This design was run with a modified .lib file in place of the original IHP SG13G2 PDK's. Gate delays, capacitances and power were changed (see the excerpt below), so these are not the results of the original IHP SG13G2. The PDK's .lef, .gds and wire RC files are unchanged.

## config.mk

```make
export PLATFORM = ihp-sg13g2
export DESIGN_NAME = des_round_sequencer_flat
export DESIGN_NICKNAME = d
export VERILOG_FILES = /design/src/rtl/des_round_sequencer_if.sv /design/src/rtl/des_round_sequencer.sv /design/src/flat_wrapper.sv
export SDC_FILE = /design/constraint.sdc
export NUM_CORES = 1
export LEC_CHECK = 0
export ABC_CLOCK_PERIOD_IN_PS = 1020
export BUFFER_PORTS_ARGS = -buffer_cell sg13g2_buf_2
export CAP_MARGIN = 20
export CORE_MARGIN = 24
export CORE_UTILIZATION = 50
export DETAILED_ROUTE_END_ITERATION = 16
export LIB_FILES = /design/modified/sg13g2_stdcell_typ_1p20V_25C.lib
export PLACE_DENSITY_LB_ADDON = 0.05
export SLEW_MARGIN = 30
export SYNTH_ARGS = -nofsm -noshare
export SYNTH_HDL_FRONTEND = slang
export SYNTH_SLANG_ARGS = --single-unit
```

## constraint.sdc

```tcl
create_clock -name clk -period 1.02 [get_ports clk]
set_clock_uncertainty 0.2 [all_clocks]
set_input_delay 0.051 -clock clk [delete_from_list [all_inputs] [get_ports clk]]
set_output_delay 0.051 -clock clk [all_outputs]
set_load 0.005 [all_outputs]
```

## src/rtl/des_round_sequencer_if.sv

```systemverilog
// Handshake/round-control bundle between the DES host, des_round_sequencer and the round datapath.
// The round_stall signal exists only when DES_ROUND_STALL_EN is defined.
interface des_round_sequencer_if #(
  parameter int IDX_W = 4
);
  logic             start_valid;
  logic             start_ready;
  logic [63:0]      key;
  logic             decrypt;
  logic             block_load;
  logic             round_en;
  logic [IDX_W-1:0] round_idx;
  logic [47:0]      subkey;
  logic             last_round;
  logic             done_valid;
  logic             done_ready;
  logic             busy;
`ifdef DES_ROUND_STALL_EN
  logic             round_stall;
`endif

  // Host/datapath side.
  modport master (
`ifdef DES_ROUND_STALL_EN
    output round_stall,
`endif
    output start_valid, key, decrypt, done_ready,
    input  start_ready, block_load, round_en, round_idx, subkey, last_round, done_valid, busy
  );

  // Sequencer side.
  modport slave (
`ifdef DES_ROUND_STALL_EN
    input  round_stall,
`endif
    input  start_valid, key, decrypt, done_ready,
    output start_ready, block_load, round_en, round_idx, subkey, last_round, done_valid, busy
  );
endinterface

```

## src/rtl/des_round_sequencer.sv

```systemverilog
// Iterative DES controller: one round per cycle over a shared datapath, C/D key schedule and subkey.
// Optional DES_ROUND_STALL_EN adds round_stall, which freezes the current round while high.
module des_round_sequencer #(
  parameter int NUM_ROUNDS = 16,
  parameter int IDX_W      = 4
) (
  input logic                  clk,
  input logic                  rst_n,
  des_round_sequencer_if.slave bus
);

  typedef enum logic [1:0] {ST_IDLE, ST_ROUND, ST_DONE} state_e;

  localparam logic [IDX_W-1:0] LAST_IDX = IDX_W'(NUM_ROUNDS - 1);
  // Bit r set when key-schedule round r+1 shifts by one position instead of two.
  localparam logic [15:0] SHIFT_ONE = 16'h8103;

  localparam logic [5:0] PC1_TAB [56] = '{
    57, 49, 41, 33, 25, 17,  9,  1, 58, 50, 42, 34, 26, 18,
    10,  2, 59, 51, 43, 35, 27, 19, 11,  3, 60, 52, 44, 36,
    63, 55, 47, 39, 31, 23, 15,  7, 62, 54, 46, 38, 30, 22,
    14,  6, 61, 53, 45, 37, 29, 21, 13,  5, 28, 20, 12,  4};

  localparam logic [5:0] PC2_TAB [48] = '{
    14, 17, 11, 24,  1,  5,  3, 28, 15,  6, 21, 10,
    23, 19, 12,  4, 26,  8, 16,  7, 27, 20, 13,  2,
    41, 52, 31, 37, 47, 55, 30, 40, 51, 45, 33, 48,
    44, 49, 39, 56, 34, 53, 46, 42, 50, 36, 29, 32};

  // DES bit n of the key lives at key[64-n]; CD bit n at cd[56-n].
  function automatic logic [55:0] pc1(input logic [63:0] k);
    logic [55:0] r;
    r = '0;
    for (int i = 0; i < 56; i++) r[6'(55 - i)] = k[6'(7'd64 - 7'(PC1_TAB[6'(i)]))];
    return r;
  endfunction

  function automatic logic [47:0] pc2(input logic [55:0] cd);
    logic [47:0] r;
    r = '0;
    for (int i = 0; i < 48; i++) r[6'(47 - i)] = cd[6'(7'd56 - 7'(PC2_TAB[6'(i)]))];
    return r;
  endfunction

  function automatic logic [27:0] rotl(input logic [27:0] x, input logic by_one);
    return by_one ? {x[26:0], x[27]} : {x[25:0], x[27:26]};
  endfunction

  function automatic logic [27:0] rotr(input logic [27:0] x, input logic by_one);
    return by_one ? {x[0], x[27:1]} : {x[1:0], x[27:2]};
  endfunction

  state_e           state_q, state_d;
  logic [27:0]      c_half_q, c_half_d;
  logic [27:0]      d_half_q, d_half_d;
  logic [IDX_W-1:0] cnt_q, cnt_d;
  logic             dir_q, dir_d;
  logic             armed_q, armed_d;

  logic             stall;
  logic             start_ready;
  logic             accept;
  logic             round_en;
  logic             step_one;
  logic [55:0]      key_cd;
  logic [IDX_W-1:0] cnt_inc;

`ifdef DES_ROUND_STALL_EN
  assign stall = bus.round_stall;
`else
  assign stall = 1'b0;
`endif

  assign key_cd      = pc1(bus.key);
  assign cnt_inc     = cnt_q + 1'b1;
  // armed_q keeps start_ready low through reset and for the first edge after release.
  assign start_ready = armed_q && (state_q == ST_IDLE);
  assign accept      = bus.start_valid && start_ready;
  assign round_en    = (state_q == ST_ROUND) && !stall;
  // Encrypt applies the shift of the next round; decrypt undoes the shift of round 16-k.
  assign step_one    = dir_q ? SHIFT_ONE[~cnt_q] : SHIFT_ONE[cnt_inc];

  // NOTE: every variable gets its hold value first so no path leaves one unassigned and infers a latch.
  always_comb begin
    state_d  = state_q;
    c_half_d = c_half_q;
    d_half_d = d_half_q;
    cnt_d    = cnt_q;
    dir_d    = dir_q;
    armed_d  = 1'b1;
    case (state_q)
      ST_IDLE: begin
        if (accept) begin
          state_d  = ST_ROUND;
          dir_d    = bus.decrypt;
          cnt_d    = '0;
          c_half_d = bus.decrypt ? key_cd[55:28] : rotl(key_cd[55:28], 1'b1);
          d_half_d = bus.decrypt ? key_cd[27:0]  : rotl(key_cd[27:0], 1'b1);
        end
      end
      ST_ROUND: begin
        if (!stall) begin
          cnt_d    = cnt_inc;
          c_half_d = dir_q ? rotr(c_half_q, step_one) : rotl(c_half_q, step_one);
          d_half_d = dir_q ? rotr(d_half_q, step_one) : rotl(d_half_q, step_one);
          if (cnt_q == LAST_IDX) state_d = ST_DONE;
        end
      end
      ST_DONE: begin
        if (bus.done_ready) state_d = ST_IDLE;
      end
      default: state_d = ST_IDLE;
    endcase
  end

  // NOTE: state uses non-blocking assignments so every flop samples pre-edge values, matching hardware.
  // NOTE: C/D are reset even though each acceptance reloads them, so subkey never exposes stale key material.
  always_ff @(posedge clk or negedge rst_n) begin
    if (!rst_n) begin
      state_q  <= ST_IDLE;
      c_half_q <= '0;
      d_half_q <= '0;
      cnt_q    <= '0;
      dir_q    <= 1'b0;
      armed_q  <= 1'b0;
    end else begin
      state_q  <= state_d;
      c_half_q <= c_half_d;
      d_half_q <= d_half_d;
      cnt_q    <= cnt_d;
      dir_q    <= dir_d;
      armed_q  <= armed_d;
    end
  end

  assign bus.start_ready = start_ready;
  assign bus.block_load  = accept;
  assign bus.round_en    = round_en;
  assign bus.round_idx   = round_en ? cnt_q : '0;
  assign bus.subkey      = round_en ? pc2({c_half_q, d_half_q}) : '0;
  assign bus.last_round  = round_en && (cnt_q == LAST_IDX);
  assign bus.done_valid  = (state_q == ST_DONE);
  assign bus.busy        = (state_q != ST_IDLE);

endmodule

```

## src/flat_wrapper.sv

```systemverilog
// flat-port wrapper written by rule: the top's interface ports become plain ports
module des_round_sequencer_flat 
#(
  parameter int NUM_ROUNDS = 16,
  parameter int IDX_W      = 4
)
  (clk, rst_n, bus_start_valid, bus_key, bus_decrypt, bus_done_ready, bus_start_ready, bus_block_load, bus_round_en, bus_round_idx, bus_subkey, bus_last_round, bus_done_valid, bus_busy);
  des_round_sequencer_if #(.IDX_W(IDX_W)) bus_i ();
  input logic clk;
  input logic rst_n;
  input wire logic [$bits(bus_i.start_valid)-1:0] bus_start_valid;
  input wire logic [$bits(bus_i.key)-1:0] bus_key;
  input wire logic [$bits(bus_i.decrypt)-1:0] bus_decrypt;
  input wire logic [$bits(bus_i.done_ready)-1:0] bus_done_ready;
  output wire logic [$bits(bus_i.start_ready)-1:0] bus_start_ready;
  output wire logic [$bits(bus_i.block_load)-1:0] bus_block_load;
  output wire logic [$bits(bus_i.round_en)-1:0] bus_round_en;
  output wire logic [$bits(bus_i.round_idx)-1:0] bus_round_idx;
  output wire logic [$bits(bus_i.subkey)-1:0] bus_subkey;
  output wire logic [$bits(bus_i.last_round)-1:0] bus_last_round;
  output wire logic [$bits(bus_i.done_valid)-1:0] bus_done_valid;
  output wire logic [$bits(bus_i.busy)-1:0] bus_busy;
  assign bus_i.start_valid = bus_start_valid;
  assign bus_i.key = bus_key;
  assign bus_i.decrypt = bus_decrypt;
  assign bus_i.done_ready = bus_done_ready;
  assign bus_start_ready = bus_i.start_ready;
  assign bus_block_load = bus_i.block_load;
  assign bus_round_en = bus_i.round_en;
  assign bus_round_idx = bus_i.round_idx;
  assign bus_subkey = bus_i.subkey;
  assign bus_last_round = bus_i.last_round;
  assign bus_done_valid = bus_i.done_valid;
  assign bus_busy = bus_i.busy;
  des_round_sequencer #(.NUM_ROUNDS(NUM_ROUNDS), .IDX_W(IDX_W)) u_core (.clk(clk), .rst_n(rst_n), .bus(bus_i));
endmodule
```

## ihp-sg13g2_excerpts/config.mk

```make
# Some lines of ihp-sg13g2/config.mk
# The design's config.mk overrides what is set with ?=.
export DONT_USE_CELLS += \
sg13g2_lgcp_1 \
sg13g2_sighold \
sg13g2_slgcp_1 \
sg13g2_dfrbp_2
export CORE_MARGIN ?= 17.5
export PLACE_DENSITY ?= 0.65
export MIN_ROUTING_LAYER    ?= Metal2
export MAX_ROUTING_LAYER    ?= Metal5
```

## ihp-sg13g2_excerpts/tech.lef

```lef
# Some lines of ihp-sg13g2/lef/sg13g2_tech.lef
LAYER Metal2
  TYPE ROUTING ;
  DIRECTION VERTICAL ;
  PITCH 0.48 ;
  WIDTH 0.20 ;
END Metal2
LAYER Metal3
  TYPE ROUTING ;
  DIRECTION HORIZONTAL ;
  PITCH 0.42 ;
  WIDTH 0.20 ;
END Metal3
LAYER Metal4
  TYPE ROUTING ;
  DIRECTION VERTICAL ;
  PITCH 0.48 ;
  WIDTH 0.20 ;
END Metal4
LAYER Metal5
  TYPE ROUTING ;
  DIRECTION HORIZONTAL ;
  PITCH 0.42 ;
  WIDTH 0.20 ;
END Metal5
# Some lines of ihp-sg13g2/lef/sg13g2_stdcell.lef
SITE CoreSite
  CLASS CORE ;
  SIZE 0.48 BY 3.78 ;
END CoreSite
```

## ihp-sg13g2_excerpts/setRC.tcl

```tcl
# Some lines of ihp-sg13g2/setRC.tcl
# kohm/um and pF/um, for estimates until the routed wires are extracted.
set_layer_rc -layer Metal2 -resistance 2.53519E-03 -capacitance 1.69121E-04
set_layer_rc -layer Metal3 -resistance 1.54329E-03 -capacitance 1.82832E-04
set_layer_rc -layer Metal4 -resistance 6.31424E-04 -capacitance 1.66454E-04
set_layer_rc -layer Metal5 -resistance 6.84051E-04 -capacitance 8.57431E-05
set_wire_rc -signal -resistance 2.07259E-03 -capacitance 1.73072E-04
set_wire_rc -clock -resistance 2.48603E-03 -capacitance 1.44812E-04
```

## ihp-sg13g2_excerpts/modified/cells.lib

```liberty
/* modified .lib (not the original values) */
/* An excerpt, not the whole library; the values are the modified ones that the flow read. Cells:
   for some kinds of gate, the type with the most instances after synthesis. It also covers part of
   the worst setup path after layout. Some of that path's arcs have their delay table, with only the
   index points near the path's slews and loads. Of an arc's conditions, only those that set its
   delay on the path are kept. The other tables are samples, cut to their first index points.
   Everything else is left out. */
/* /design/modified/sg13g2_stdcell_typ_1p20V_25C.lib (modified) */
library (sg13g2_stdcell_typ_1p20V_25C) {
  delay_model : table_lookup;
  capacitive_load_unit (1,pf);
  leakage_power_unit : "1pW";
  time_unit : "1ns";
  voltage_unit : "1V";
  nom_voltage : 1.2;
  power_lut_template (POWER_7x7ds1) {
    variable_1 : input_transition_time;
    variable_2 : total_output_net_capacitance;
  }
  lu_table_template (TIMING_DELAY_7x7ds1) {
    variable_1 : input_net_transition;
    variable_2 : total_output_net_capacitance;
  }
  power_lut_template (passive_POWER_7x1ds1) {
    variable_1 : input_transition_time;
  }
  cell (sg13g2_a21oi_1) {
    area : 9.072;
    pin (Y) {
      direction : "output";
      function : "!((A1*A2)+B1)";
      max_capacitance : 0.3;
      timing () {
        related_pin : "A1";
        timing_sense : negative_unate;
        timing_type : combinational;
        cell_fall (TIMING_DELAY_7x7ds1) {
          index_1 ("0.0186, 0.0966, 0.174");
          index_2 ("0.001, 0.0234");
          values ( \
            "0.027641, 0.0939939", \
            "0.0480428, 0.123401", \
            "0.0608064, 0.149265" \
          );
        }
      }
    }
    pin (A1) {
      direction : "input";
      capacitance : 0.00217002;
    }
    pin (A2) {
      direction : "input";
      capacitance : 0.00219563;
    }
    pin (B1) {
      direction : "input";
      capacitance : 0.00207237;
    }
  }
  cell (sg13g2_a221oi_1) {
    area : 14.5152;
    pin (Y) {
      direction : "output";
      function : "!((A1*A2)+(B1*B2)+C1)";
      max_capacitance : 0.3;
      timing () {
        related_pin : "A1";
        timing_sense : negative_unate;
        timing_type : combinational;
        when : "(A2 * B1 * !B2 * !C1)";
        cell_rise (TIMING_DELAY_7x7ds1) {
          index_1 ("0.0186, 0.0966, 0.174");
          index_2 ("0.001, 0.0234");
          values ( \
            "0.074753, 0.215145", \
            "0.0945959, 0.23646", \
            "0.108368, 0.252527" \
          );
        }
      }
    }
    pin (A1) {
      direction : "input";
      capacitance : 0.00213592;
    }
    pin (A2) {
      direction : "input";
      capacitance : 0.00216178;
    }
    pin (B1) {
      direction : "input";
      capacitance : 0.00210566;
    }
    pin (B2) {
      direction : "input";
      capacitance : 0.00217482;
    }
    pin (C1) {
      direction : "input";
      capacitance : 0.00205625;
    }
  }
  cell (sg13g2_a22oi_1) {
    area : 10.8486;
    cell_leakage_power : 80.5417;
    pin (Y) {
      direction : "output";
      function : "!((A1*A2)+(B1*B2))";
      max_capacitance : 0.3;
      internal_power () {
        related_pin : "B2";
        rise_power (POWER_7x7ds1) {
          index_1 ("0.0186, 0.0966, 0.174");
          index_2 ("0.001, 0.0234, 0.039");
          values ( \
            "0.0025071, 0.00274384, 0.00273242", \
            "0.00225054, 0.00252477, 0.00258331", \
            "0.00230132, 0.00250596, 0.0024977" \
          );
        }
      }
    }
    pin (A1) {
      direction : "input";
      capacitance : 0.0022346;
    }
    pin (A2) {
      direction : "input";
      capacitance : 0.0022289;
    }
    pin (B1) {
      direction : "input";
      capacitance : 0.00218727;
    }
    pin (B2) {
      direction : "input";
      capacitance : 0.00217108;
    }
  }
  cell (sg13g2_and2_1) {
    area : 9.072;
    cell_leakage_power : 147.243;
    pin (X) {
      direction : "output";
      function : "(A*B)";
      max_capacitance : 0.3;
      timing () {
        related_pin : "A";
        timing_sense : positive_unate;
        timing_type : combinational;
        cell_rise (TIMING_DELAY_7x7ds1) {
          index_1 ("0.0186, 0.0966");
          index_2 ("0.001, 0.0234, 0.039");
          values ( \
            "0.0649715, 0.13238, 0.175209", \
            "0.0965175, 0.16488, 0.207635" \
          );
        }
      }
    }
    pin (A) {
      direction : "input";
      capacitance : 0.00193235;
    }
    pin (B) {
      direction : "input";
      capacitance : 0.00192745;
    }
  }
  cell (sg13g2_buf_1) {
    area : 7.2576;
    cell_leakage_power : 78.3251;
    pin (X) {
      direction : "output";
      function : "A";
      max_capacitance : 0.3;
    }
    pin (A) {
      direction : "input";
      capacitance : 0.00172018;
    }
  }
  cell (sg13g2_buf_2) {
    area : 9.072;
    pin (X) {
      direction : "output";
      function : "A";
      max_capacitance : 0.6;
      timing () {
        related_pin : "A";
        timing_sense : positive_unate;
        timing_type : combinational;
        cell_fall (TIMING_DELAY_7x7ds1) {
          index_1 ("0.0186, 0.0966");
          index_2 ("0.001, 0.0468");
          values ( \
            "0.0366286, 0.0735408", \
            "0.0583972, 0.0960894" \
          );
        }
      }
    }
    pin (A) {
      direction : "input";
      capacitance : 0.00199064;
    }
  }
  cell (sg13g2_dfrbpq_1) {
    area : 48.9888;
    cell_leakage_power : 418.623;
    pin (Q) {
      direction : "output";
      function : "IQ";
      max_capacitance : 0.3;
      timing () {
        related_pin : "CLK";
        timing_sense : non_unate;
        timing_type : rising_edge;
        cell_fall (TIMING_DELAY_7x7ds1) {
          index_1 ("0.0186, 0.0966");
          index_2 ("0.001, 0.0234");
          values ( \
            "0.0941138, 0.127562", \
            "0.117055, 0.15058" \
          );
        }
      }
    }
    pin (CLK) {
      direction : "input";
      capacitance : 0.00218805;
      internal_power () {
        rise_power (passive_POWER_7x1ds1) {
          index_1 ("0.0186, 0.0966");
          values ( \
            "0.00950025, 0.00916803" \
          );
        }
      }
    }
    pin (D) {
      direction : "input";
      capacitance : 0.0011215;
    }
    pin (RESET_B) {
      direction : "input";
      capacitance : 0.00401846;
    }
    ff (IQ,IQN) {
      clear : "RESET_B'";
      clocked_on : "CLK";
      next_state : "D";
    }
  }
  cell (sg13g2_inv_1) {
    area : 5.4432;
    cell_leakage_power : 46.6224;
    pin (Y) {
      direction : "output";
      function : "!(A)";
      max_capacitance : 0.3;
      timing () {
        related_pin : "A";
        timing_sense : negative_unate;
        timing_type : combinational;
        cell_rise (TIMING_DELAY_7x7ds1) {
          index_1 ("0.0186, 0.0966, 0.174");
          index_2 ("0.001, 0.0234, 0.039");
          values ( \
            "0.013984, 0.0577299, 0.0871332", \
            "0.0270867, 0.0866177, 0.117193", \
            "0.0336323, 0.1095, 0.143641" \
          );
        }
      }
    }
    pin (A) {
      direction : "input";
      capacitance : 0.00223661;
    }
  }
  cell (sg13g2_mux2_1) {
    area : 18.144;
    pin (X) {
      direction : "output";
      function : "(!S*A0)+(S*A1)";
      max_capacitance : 0.3;
      timing () {
        related_pin : "A1";
        timing_sense : positive_unate;
        timing_type : combinational;
        cell_fall (TIMING_DELAY_7x7ds1) {
          index_1 ("0.0186, 0.0966");
          index_2 ("0.001, 0.0234, 0.039");
          values ( \
            "0.0775948, 0.137414, 0.167428", \
            "0.10294, 0.16355, 0.193719" \
          );
        }
      }
      timing () {
        related_pin : "S";
        timing_sense : positive_unate;
        timing_type : combinational;
        when : "(!A0 * A1)";
        cell_fall (TIMING_DELAY_7x7ds1) {
          index_1 ("0.0186, 0.0966");
          index_2 ("0.001, 0.0234");
          values ( \
            "0.0865848, 0.139282", \
            "0.110976, 0.163856" \
          );
        }
      }
    }
    pin (A0) {
      direction : "input";
      capacitance : 0.00228005;
    }
    pin (A1) {
      direction : "input";
      capacitance : 0.00236538;
    }
    pin (S) {
      direction : "input";
      capacitance : 0.00414125;
    }
  }
  cell (sg13g2_mux4_1) {
    area : 38.1024;
    cell_leakage_power : 278.985;
    pin (X) {
      direction : "output";
      function : "(A0*(!S0*!S1))+(A1*(S0*!S1))+(A2*(!S0*S1))+(A3*(S0*S1))";
      max_capacitance : 0.3;
      internal_power () {
        related_pin : "S1";
        rise_power (POWER_7x7ds1) {
          index_1 ("0.0186, 0.0966");
          index_2 ("0.001, 0.0234");
          values ( \
            "0.0100392, 0.0104432", \
            "0.0104353, 0.0109246" \
          );
        }
      }
    }
    pin (A0) {
      direction : "input";
      capacitance : 0.00228157;
    }
    pin (A1) {
      direction : "input";
      capacitance : 0.00226299;
    }
    pin (A2) {
      direction : "input";
      capacitance : 0.00228046;
    }
    pin (A3) {
      direction : "input";
      capacitance : 0.0023311;
    }
    pin (S0) {
      direction : "input";
      capacitance : 0.006764;
    }
    pin (S1) {
      direction : "input";
      capacitance : 0.0041148;
    }
  }
  cell (sg13g2_nand2b_1) {
    area : 9.072;
    cell_leakage_power : 129.904;
    pin (Y) {
      direction : "output";
      function : "!(!A_N*B)";
      max_capacitance : 0.3;
      timing () {
        related_pin : "A_N";
        timing_sense : positive_unate;
        timing_type : combinational;
        cell_rise (TIMING_DELAY_7x7ds1) {
          index_1 ("0.0186, 0.0966");
          index_2 ("0.001, 0.0234");
          values ( \
            "0.0380256, 0.085821", \
            "0.062372, 0.110584" \
          );
        }
      }
    }
    pin (A_N) {
      direction : "input";
      capacitance : 0.00213007;
    }
    pin (B) {
      direction : "input";
      capacitance : 0.0028741;
    }
  }
  cell (sg13g2_nor2_1) {
    area : 7.2576;
    cell_leakage_power : 50.5833;
    pin (Y) {
      direction : "output";
      function : "!(A+B)";
      max_capacitance : 0.3;
      timing () {
        related_pin : "A";
        timing_sense : negative_unate;
        timing_type : combinational;
        cell_rise (TIMING_DELAY_7x7ds1) {
          index_1 ("0.0186, 0.0966, 0.174");
          index_2 ("0.001, 0.0234, 0.039");
          values ( \
            "0.0364947, 0.150438, 0.228546", \
            "0.0570812, 0.177515, 0.255885", \
            "0.0682672, 0.201141, 0.280511" \
          );
        }
      }
    }
    pin (A) {
      direction : "input";
      capacitance : 0.00294946;
    }
    pin (B) {
      direction : "input";
      capacitance : 0.00283149;
    }
  }
  cell (sg13g2_o21ai_1) {
    area : 9.072;
    cell_leakage_power : 77.2504;
    pin (Y) {
      direction : "output";
      function : "!((A1+A2)*B1)";
      max_capacitance : 0.3;
      timing () {
        related_pin : "A1";
        timing_sense : negative_unate;
        timing_type : combinational;
        cell_rise (TIMING_DELAY_7x7ds1) {
          index_1 ("0.0186, 0.0966");
          index_2 ("0.001, 0.0234, 0.039");
          values ( \
            "0.0494627, 0.165484, 0.244928", \
            "0.0705577, 0.189464, 0.269117" \
          );
        }
      }
    }
    pin (A1) {
      direction : "input";
      capacitance : 0.0032704;
    }
    pin (A2) {
      direction : "input";
      capacitance : 0.00324038;
    }
    pin (B1) {
      direction : "input";
      capacitance : 0.00311334;
    }
  }
  cell (sg13g2_or2_1) {
    area : 9.072;
    cell_leakage_power : 125.236;
    pin (X) {
      direction : "output";
      function : "(A+B)";
      max_capacitance : 0.3;
    }
    pin (A) {
      direction : "input";
      capacitance : 0.0017775;
    }
    pin (B) {
      direction : "input";
      capacitance : 0.00165393;
    }
  }
  cell (sg13g2_or3_1) {
    area : 12.7008;
    pin (X) {
      direction : "output";
      function : "(A+B+C)";
      max_capacitance : 0.3;
      timing () {
        related_pin : "A";
        timing_sense : positive_unate;
        timing_type : combinational;
        cell_fall (TIMING_DELAY_7x7ds1) {
          index_1 ("0.0186, 0.0966");
          index_2 ("0.001, 0.0234, 0.039");
          values ( \
            "0.0944051, 0.147615, 0.174505", \
            "0.113581, 0.166901, 0.194044" \
          );
        }
      }
    }
    pin (A) {
      direction : "input";
      capacitance : 0.00186785;
    }
    pin (B) {
      direction : "input";
      capacitance : 0.00181989;
    }
    pin (C) {
      direction : "input";
      capacitance : 0.00173022;
    }
  }
  cell (sg13g2_tiehi) {
    area : 7.2576;
    cell_leakage_power : 70.26;
    pin (L_HI) {
      direction : "output";
      function : "1";
    }
  }
}
```

# results with the modified .lib
* The excerpt's cells in the synthesized netlist
** Instances and area
- buf_1 :: number 86, total area 624.2 µm²
- dfrbpq_1 :: number 64, total area 3135.3 µm²
- inv_1 :: number 61, total area 332.0 µm²
- a22oi_1 :: number 58, total area 629.2 µm²
- mux4_1 :: number 46, total area 1752.7 µm²
- o21ai_1 :: number 39, total area 353.8 µm²
- and2_1 :: number 18, total area 163.3 µm²
- a21oi_1 :: number 16, total area 145.2 µm²
- nor2_1 :: number 16, total area 116.1 µm²
- nand2b_1 :: number 15, total area 136.1 µm²
- mux2_1 :: number 13, total area 235.9 µm²
- a221oi_1 :: number 10, total area 145.2 µm²
- or2_1 :: number 9, total area 81.6 µm²
- buf_2 :: number 6, total area 54.4 µm²
- or3_1 :: number 2, total area 25.4 µm²
- tiehi :: number 1, total area 7.3 µm²
- other types (14) :: number 45, total area 546.1 µm²
- total :: number 505, total area 8483.8 µm²

* Cell delays on the worst setup path of the routed design
Extracted parasitics: loads include the wires, and delays are computed at the effective capacitance, not at the whole load.
** Launch
- Path kind :: register to register
- Clock arrival at the launching flip-flop :: 0.1669 ns
** Arc by arc
- dfrbpq_1 :: arc CLK to Q, edge in and out rise to fall, wire delay to the input 0.0000 ns, input transition 0.0158 ns, output load 0.0201 pF, cell delay 0.1216 ns, output arrival 0.2885 ns
- or3_1 :: arc A to X, edge in and out fall to fall, wire delay to the input 0.0003 ns, input transition 0.0423 ns, output load 0.0061 pF, cell delay 0.1124 ns, output arrival 0.4013 ns
- mux2_1 :: arc A1 to X, edge in and out fall to fall, wire delay to the input 0.0000 ns, input transition 0.0300 ns, output load 0.0125 pF, cell delay 0.1119 ns, output arrival 0.5132 ns
- buf_2 :: arc A to X, edge in and out fall to fall, wire delay to the input 0.0002 ns, input transition 0.0491 ns, output load 0.0240 pF, cell delay 0.0635 ns, output arrival 0.5769 ns
- buf_2 :: arc A to X, edge in and out fall to fall, wire delay to the input 0.0004 ns, input transition 0.0295 ns, output load 0.0123 pF, cell delay 0.0488 ns, output arrival 0.6260 ns
- mux2_1 :: arc S to X, edge in and out fall to fall, wire delay to the input 0.0000 ns, input transition 0.0188 ns, output load 0.0052 pF, cell delay 0.0965 ns, output arrival 0.7226 ns
- a221oi_1 :: arc A1 to Y, edge in and out fall to rise, wire delay to the input 0.0001 ns, input transition 0.0325 ns, output load 0.0043 pF, cell delay 0.0989 ns, output arrival 0.8215 ns
- a21oi_1 :: arc A1 to Y, edge in and out rise to fall, wire delay to the input 0.0000 ns, input transition 0.0856 ns, output load 0.0015 pF, cell delay 0.0468 ns, output arrival 0.8683 ns
** At the end point
- Arrival :: 0.8683 ns
- Required time :: 0.9148 ns
- Slack :: 0.0465 ns

# results with the modified .lib
==> results.py <==
metrics = {
    "outcome": {
        "status": "finished, violations left",
        "violations": "max-fanout violations",
    },
    "synthesis": {
        "ys_top_cells_by_area": "dfrbpq_1 37%, mux4_1 21%, a22oi_1 7.4%, buf_1 7.4%, o21ai_1 4.2%",
        "yosysSeqAreaShare_pct": 36.96,
        "synth.most_common_cell": "buf_1",
        "syn_area_per_cell_um2": 16.80,
        "synthXorXnorAreaFrac_pct": 0,
        "syn_area_um2": 8486,
        "synthSimpleGateAreaFrac_pct": 9.218,
        "synth_compound_area_share_pct": 15.46,
        "yosysWarnings": 1,
        "synth_top_area_share_pct": 36.96,
        "ys.flop_type": "dfrbpq_1",
        "synth_cell_types": 30,
        "synth-seq-cells": 64,
        "yosys.area.top_type": "dfrbpq_1",
        "syn_inst": 505,
        "synth_common_cells": "86 x buf_1, 64 x dfrbpq_1, 61 x inv_1",
        "synth_comb_area_leader": "multiplexers",
        "muxShareOfSynthArea_pct": 23.44,
    },
    "die": {
        "start_util_pct": 52.30,
        "core_um2": 16230,
        "dieArea_um2": 31780,
        "taps": 0,
        "rows": 33,
        "die_y_um": 178.3,
        "ios": 127,
        "dieWidth_um": 178.3,
    },
    "sta": {
        "finalHoldViolations": 0,
        "grt_setup_unrepaired": "yes",
        "drv_fanout": 1,
        "max_clock_freq_ghz": 1.027,
        "tightest_slew_ps": 170.1,
        "worst_slack_ps": 46.51,
        "period_needed_ps": 973.5,
        "hold_slack_ps": 0.3531,
        "max_slew_margin_pct": 93.22,
        "finalCritPeriodShare_pct": 95.44,
        "setup_viol": 0,
        "drv_slew": 0,
    },
    "clock_network": {
        "cts_tree": "done",
        "clock_latency_ps": 170,
        "clock-root-buffer": "buf_4",
        "cts_buffer_depth": 2,
        "cts_buffers": 17,
        "cts.htree.levels": 4,
        "path_clk_slew_ps": 20,
        "cts.sinks": 64,
    },
    "worst_setup_path": {
        "worstPathRequired_ps": 910,
        "cpPeakStageDelay_ps": 120,
        "cpLargestDelayFamily": "multiplexers",
        "crit_arrival_ps": 870,
        "worstSetupPathType": "flip-flop to flip-flop",
        "crit_path_max_fanout": 5,
        "worst_setup_path_start_kind": "flip-flop",
        "critPathBufInv": 2,
        "cp_slowest_cell": "dfrbpq_1",
        "path_cells": "or3_1 -> mux2_1 -> buf_2 -> buf_2 -> mux2_1 -> a221oi_1 -> a21oi_1",
        "worst_setup_path_end_kind": "flip-flop",
    },
    "global_routing": {
        "antenna_found_initial": 0,
        "grt_busiest_layer": "Metal2",
        "grt_max_degree": 17,
        "grtUsagemetal2_pct": 17.93,
        "first_global_vias": 3997,
        "grt_pass1_wl_um": 26700,
        "overflow": 0,
        "grt.metal4_usage_pct": 0.09991,
        "use_metal3_pct": 11.96,
        "grt_usage_pct": 7.331,
    },
    "layout": {
        "nets": 659,
        "n_antenna_cell": 0,
        "area_growth_pct": 12.02,
        "drive_gt1_share_pct": 14.29,
    },
    "route": {
        "drc": 0,
        "dr.pass1.iters": 4,
        "dr_total_vias": 3828,
        "viasPerCell": 6.510,
        "wire_per_inst_um": 28.65,
        "first_iter_violations": 215,
        "drtAntennaViolNets": 0,
        "wirelength_um": 16850,
    },
    "hold_path": {
        "worstHoldPathType": "flip-flop to flip-flop",
    },
    "place": {
        "dp_hpwl_um": 12920,
        "io_buffers": 38,
        "place.gp.congestion": 0.5296,
        "dp_slack_ps": -5.611,
    },
    "power": {
        "irDropWorstVdd_uv": 19310,
        "total_power_uw": 14170,
        "power.density_nw_per_um2": 1491,
        "power.leakage_uw": 0.5201,
    },
    "job": {
        "max-cap-violations": 0,
    },
}
metal layers:
layer	up-vias	wire (um)	part of all wire, %
Metal1	1978	-	-
Metal2	1758	8737	52
Metal3	90	7617	45
Metal4	2	488	2.9
Metal5	-	4	0.024
worst register-to-register path, stage delays in order (launching register included):
cell      delay, ps
dfrbpq_1        120
or3_1           110
mux2_1          110
buf_2            60
buf_2            50
mux2_1          100
a221oi_1        100
a21oi_1          50
cells in the final DEF, fill, tap and decap left out, drive strengths merged, types with 9 or more instances in the layout:
cell and count:
tielo 32, dlygate4sd3 14, buf 142, dfrbpq 64, a21oi 16, mux4 46, o21ai 39, mux2 13
and2 18, inv 61, a221oi 10, a22oi 58, nand2b 15, or2 9, nor2 17, nand2 15
stage by stage:
| step | cells | instance area, um^2 | setup TNS, ps | utilization [%] |
|---|---|---|---|---|
| finish | 588 | 9506 | 0 | 58.58 |
| global route | 588 | 9506 | -3.586 | 58.58 |
| CTS | 587 | 9431 | -0.1480 | 58.12 |
| detailed placement | 556 | 8782 | -5.611 | 54.12 |
| global placement | 556 | 8782 | 0 | 54.12 |
| floorplan | 536 | 8711 | 0 | - |
logic make-up (layout without fill, tap and decap cells):
group | Yosys count | in the layout
and+or+nand+nor | 89 | 89
DFF | 64 | 64
AOI/OAI and AO/OA | 126 | 126
muxes | 59 | 59
buffers and inverters | 165 | 217
other | 2 | 33
registers in the layout, indices dropped and copies added (netlist names):
signal           flops
u_core.c_half_q     28
u_core.d_half_q     28
u_core.cnt_q         4
u_core.state_q       2
u_core.armed_q       1
u_core.dir_q         1
area by class of cell:
type                       count  area [um^2]
clock buffer                  17        391.9
inverter                      61        333.9
fill                         849         6721
multi-input combinational    274         4084
sequential                    64         3141
tie                           33        239.5
timing repair buffer         139         1315
where the power goes:
part | internal [uW] | switching [uW] | total (uW)
sequential | 4100 | 695 | 4790
clock | 1040 | 615 | 1660
combinational | 5100 | 2630 | 7720
total | 10200 | 3940 | 14200
what timing repair did:
| action | in CTS | in global routing |
|---|---|---|
| endpoints found under the hold margin | 39 | 0 |
| setup buffers | 0 | 1 |
| gates resized for setup | 8 | 18 |
| hold buffers | 14 | 0 |
| pin swaps | 0 | 6 |
| endpoints found under the setup margin | 18 | 49 |
final timing paths:
check                           depth (start not counted)                            from                         endpoint  slack [ps]
worst max-delay path                                    7     u_core.cnt_q[0]$_DFFE_PN0P_  u_core.d_half_q[24]$_DFFE_PN0P_          50
worst min-delay path                                    2  u_core.d_half_q[3]$_DFFE_PN0P_   u_core.d_half_q[3]$_DFFE_PN0P_         0.4
worst max register to register                          7     u_core.cnt_q[0]$_DFFE_PN0P_  u_core.d_half_q[24]$_DFFE_PN0P_          50
worst min register to register                          2  u_core.d_half_q[3]$_DFFE_PN0P_   u_core.d_half_q[3]$_DFFE_PN0P_         0.4
max in group asynchronous                               4                           rst_n  u_core.c_half_q[13]$_DFFE_PN0P_         340
min in group asynchronous                               2                           rst_n    u_core.state_q[1]$_DFFE_PN0P_          30
(Power assumes the default switching activity.)
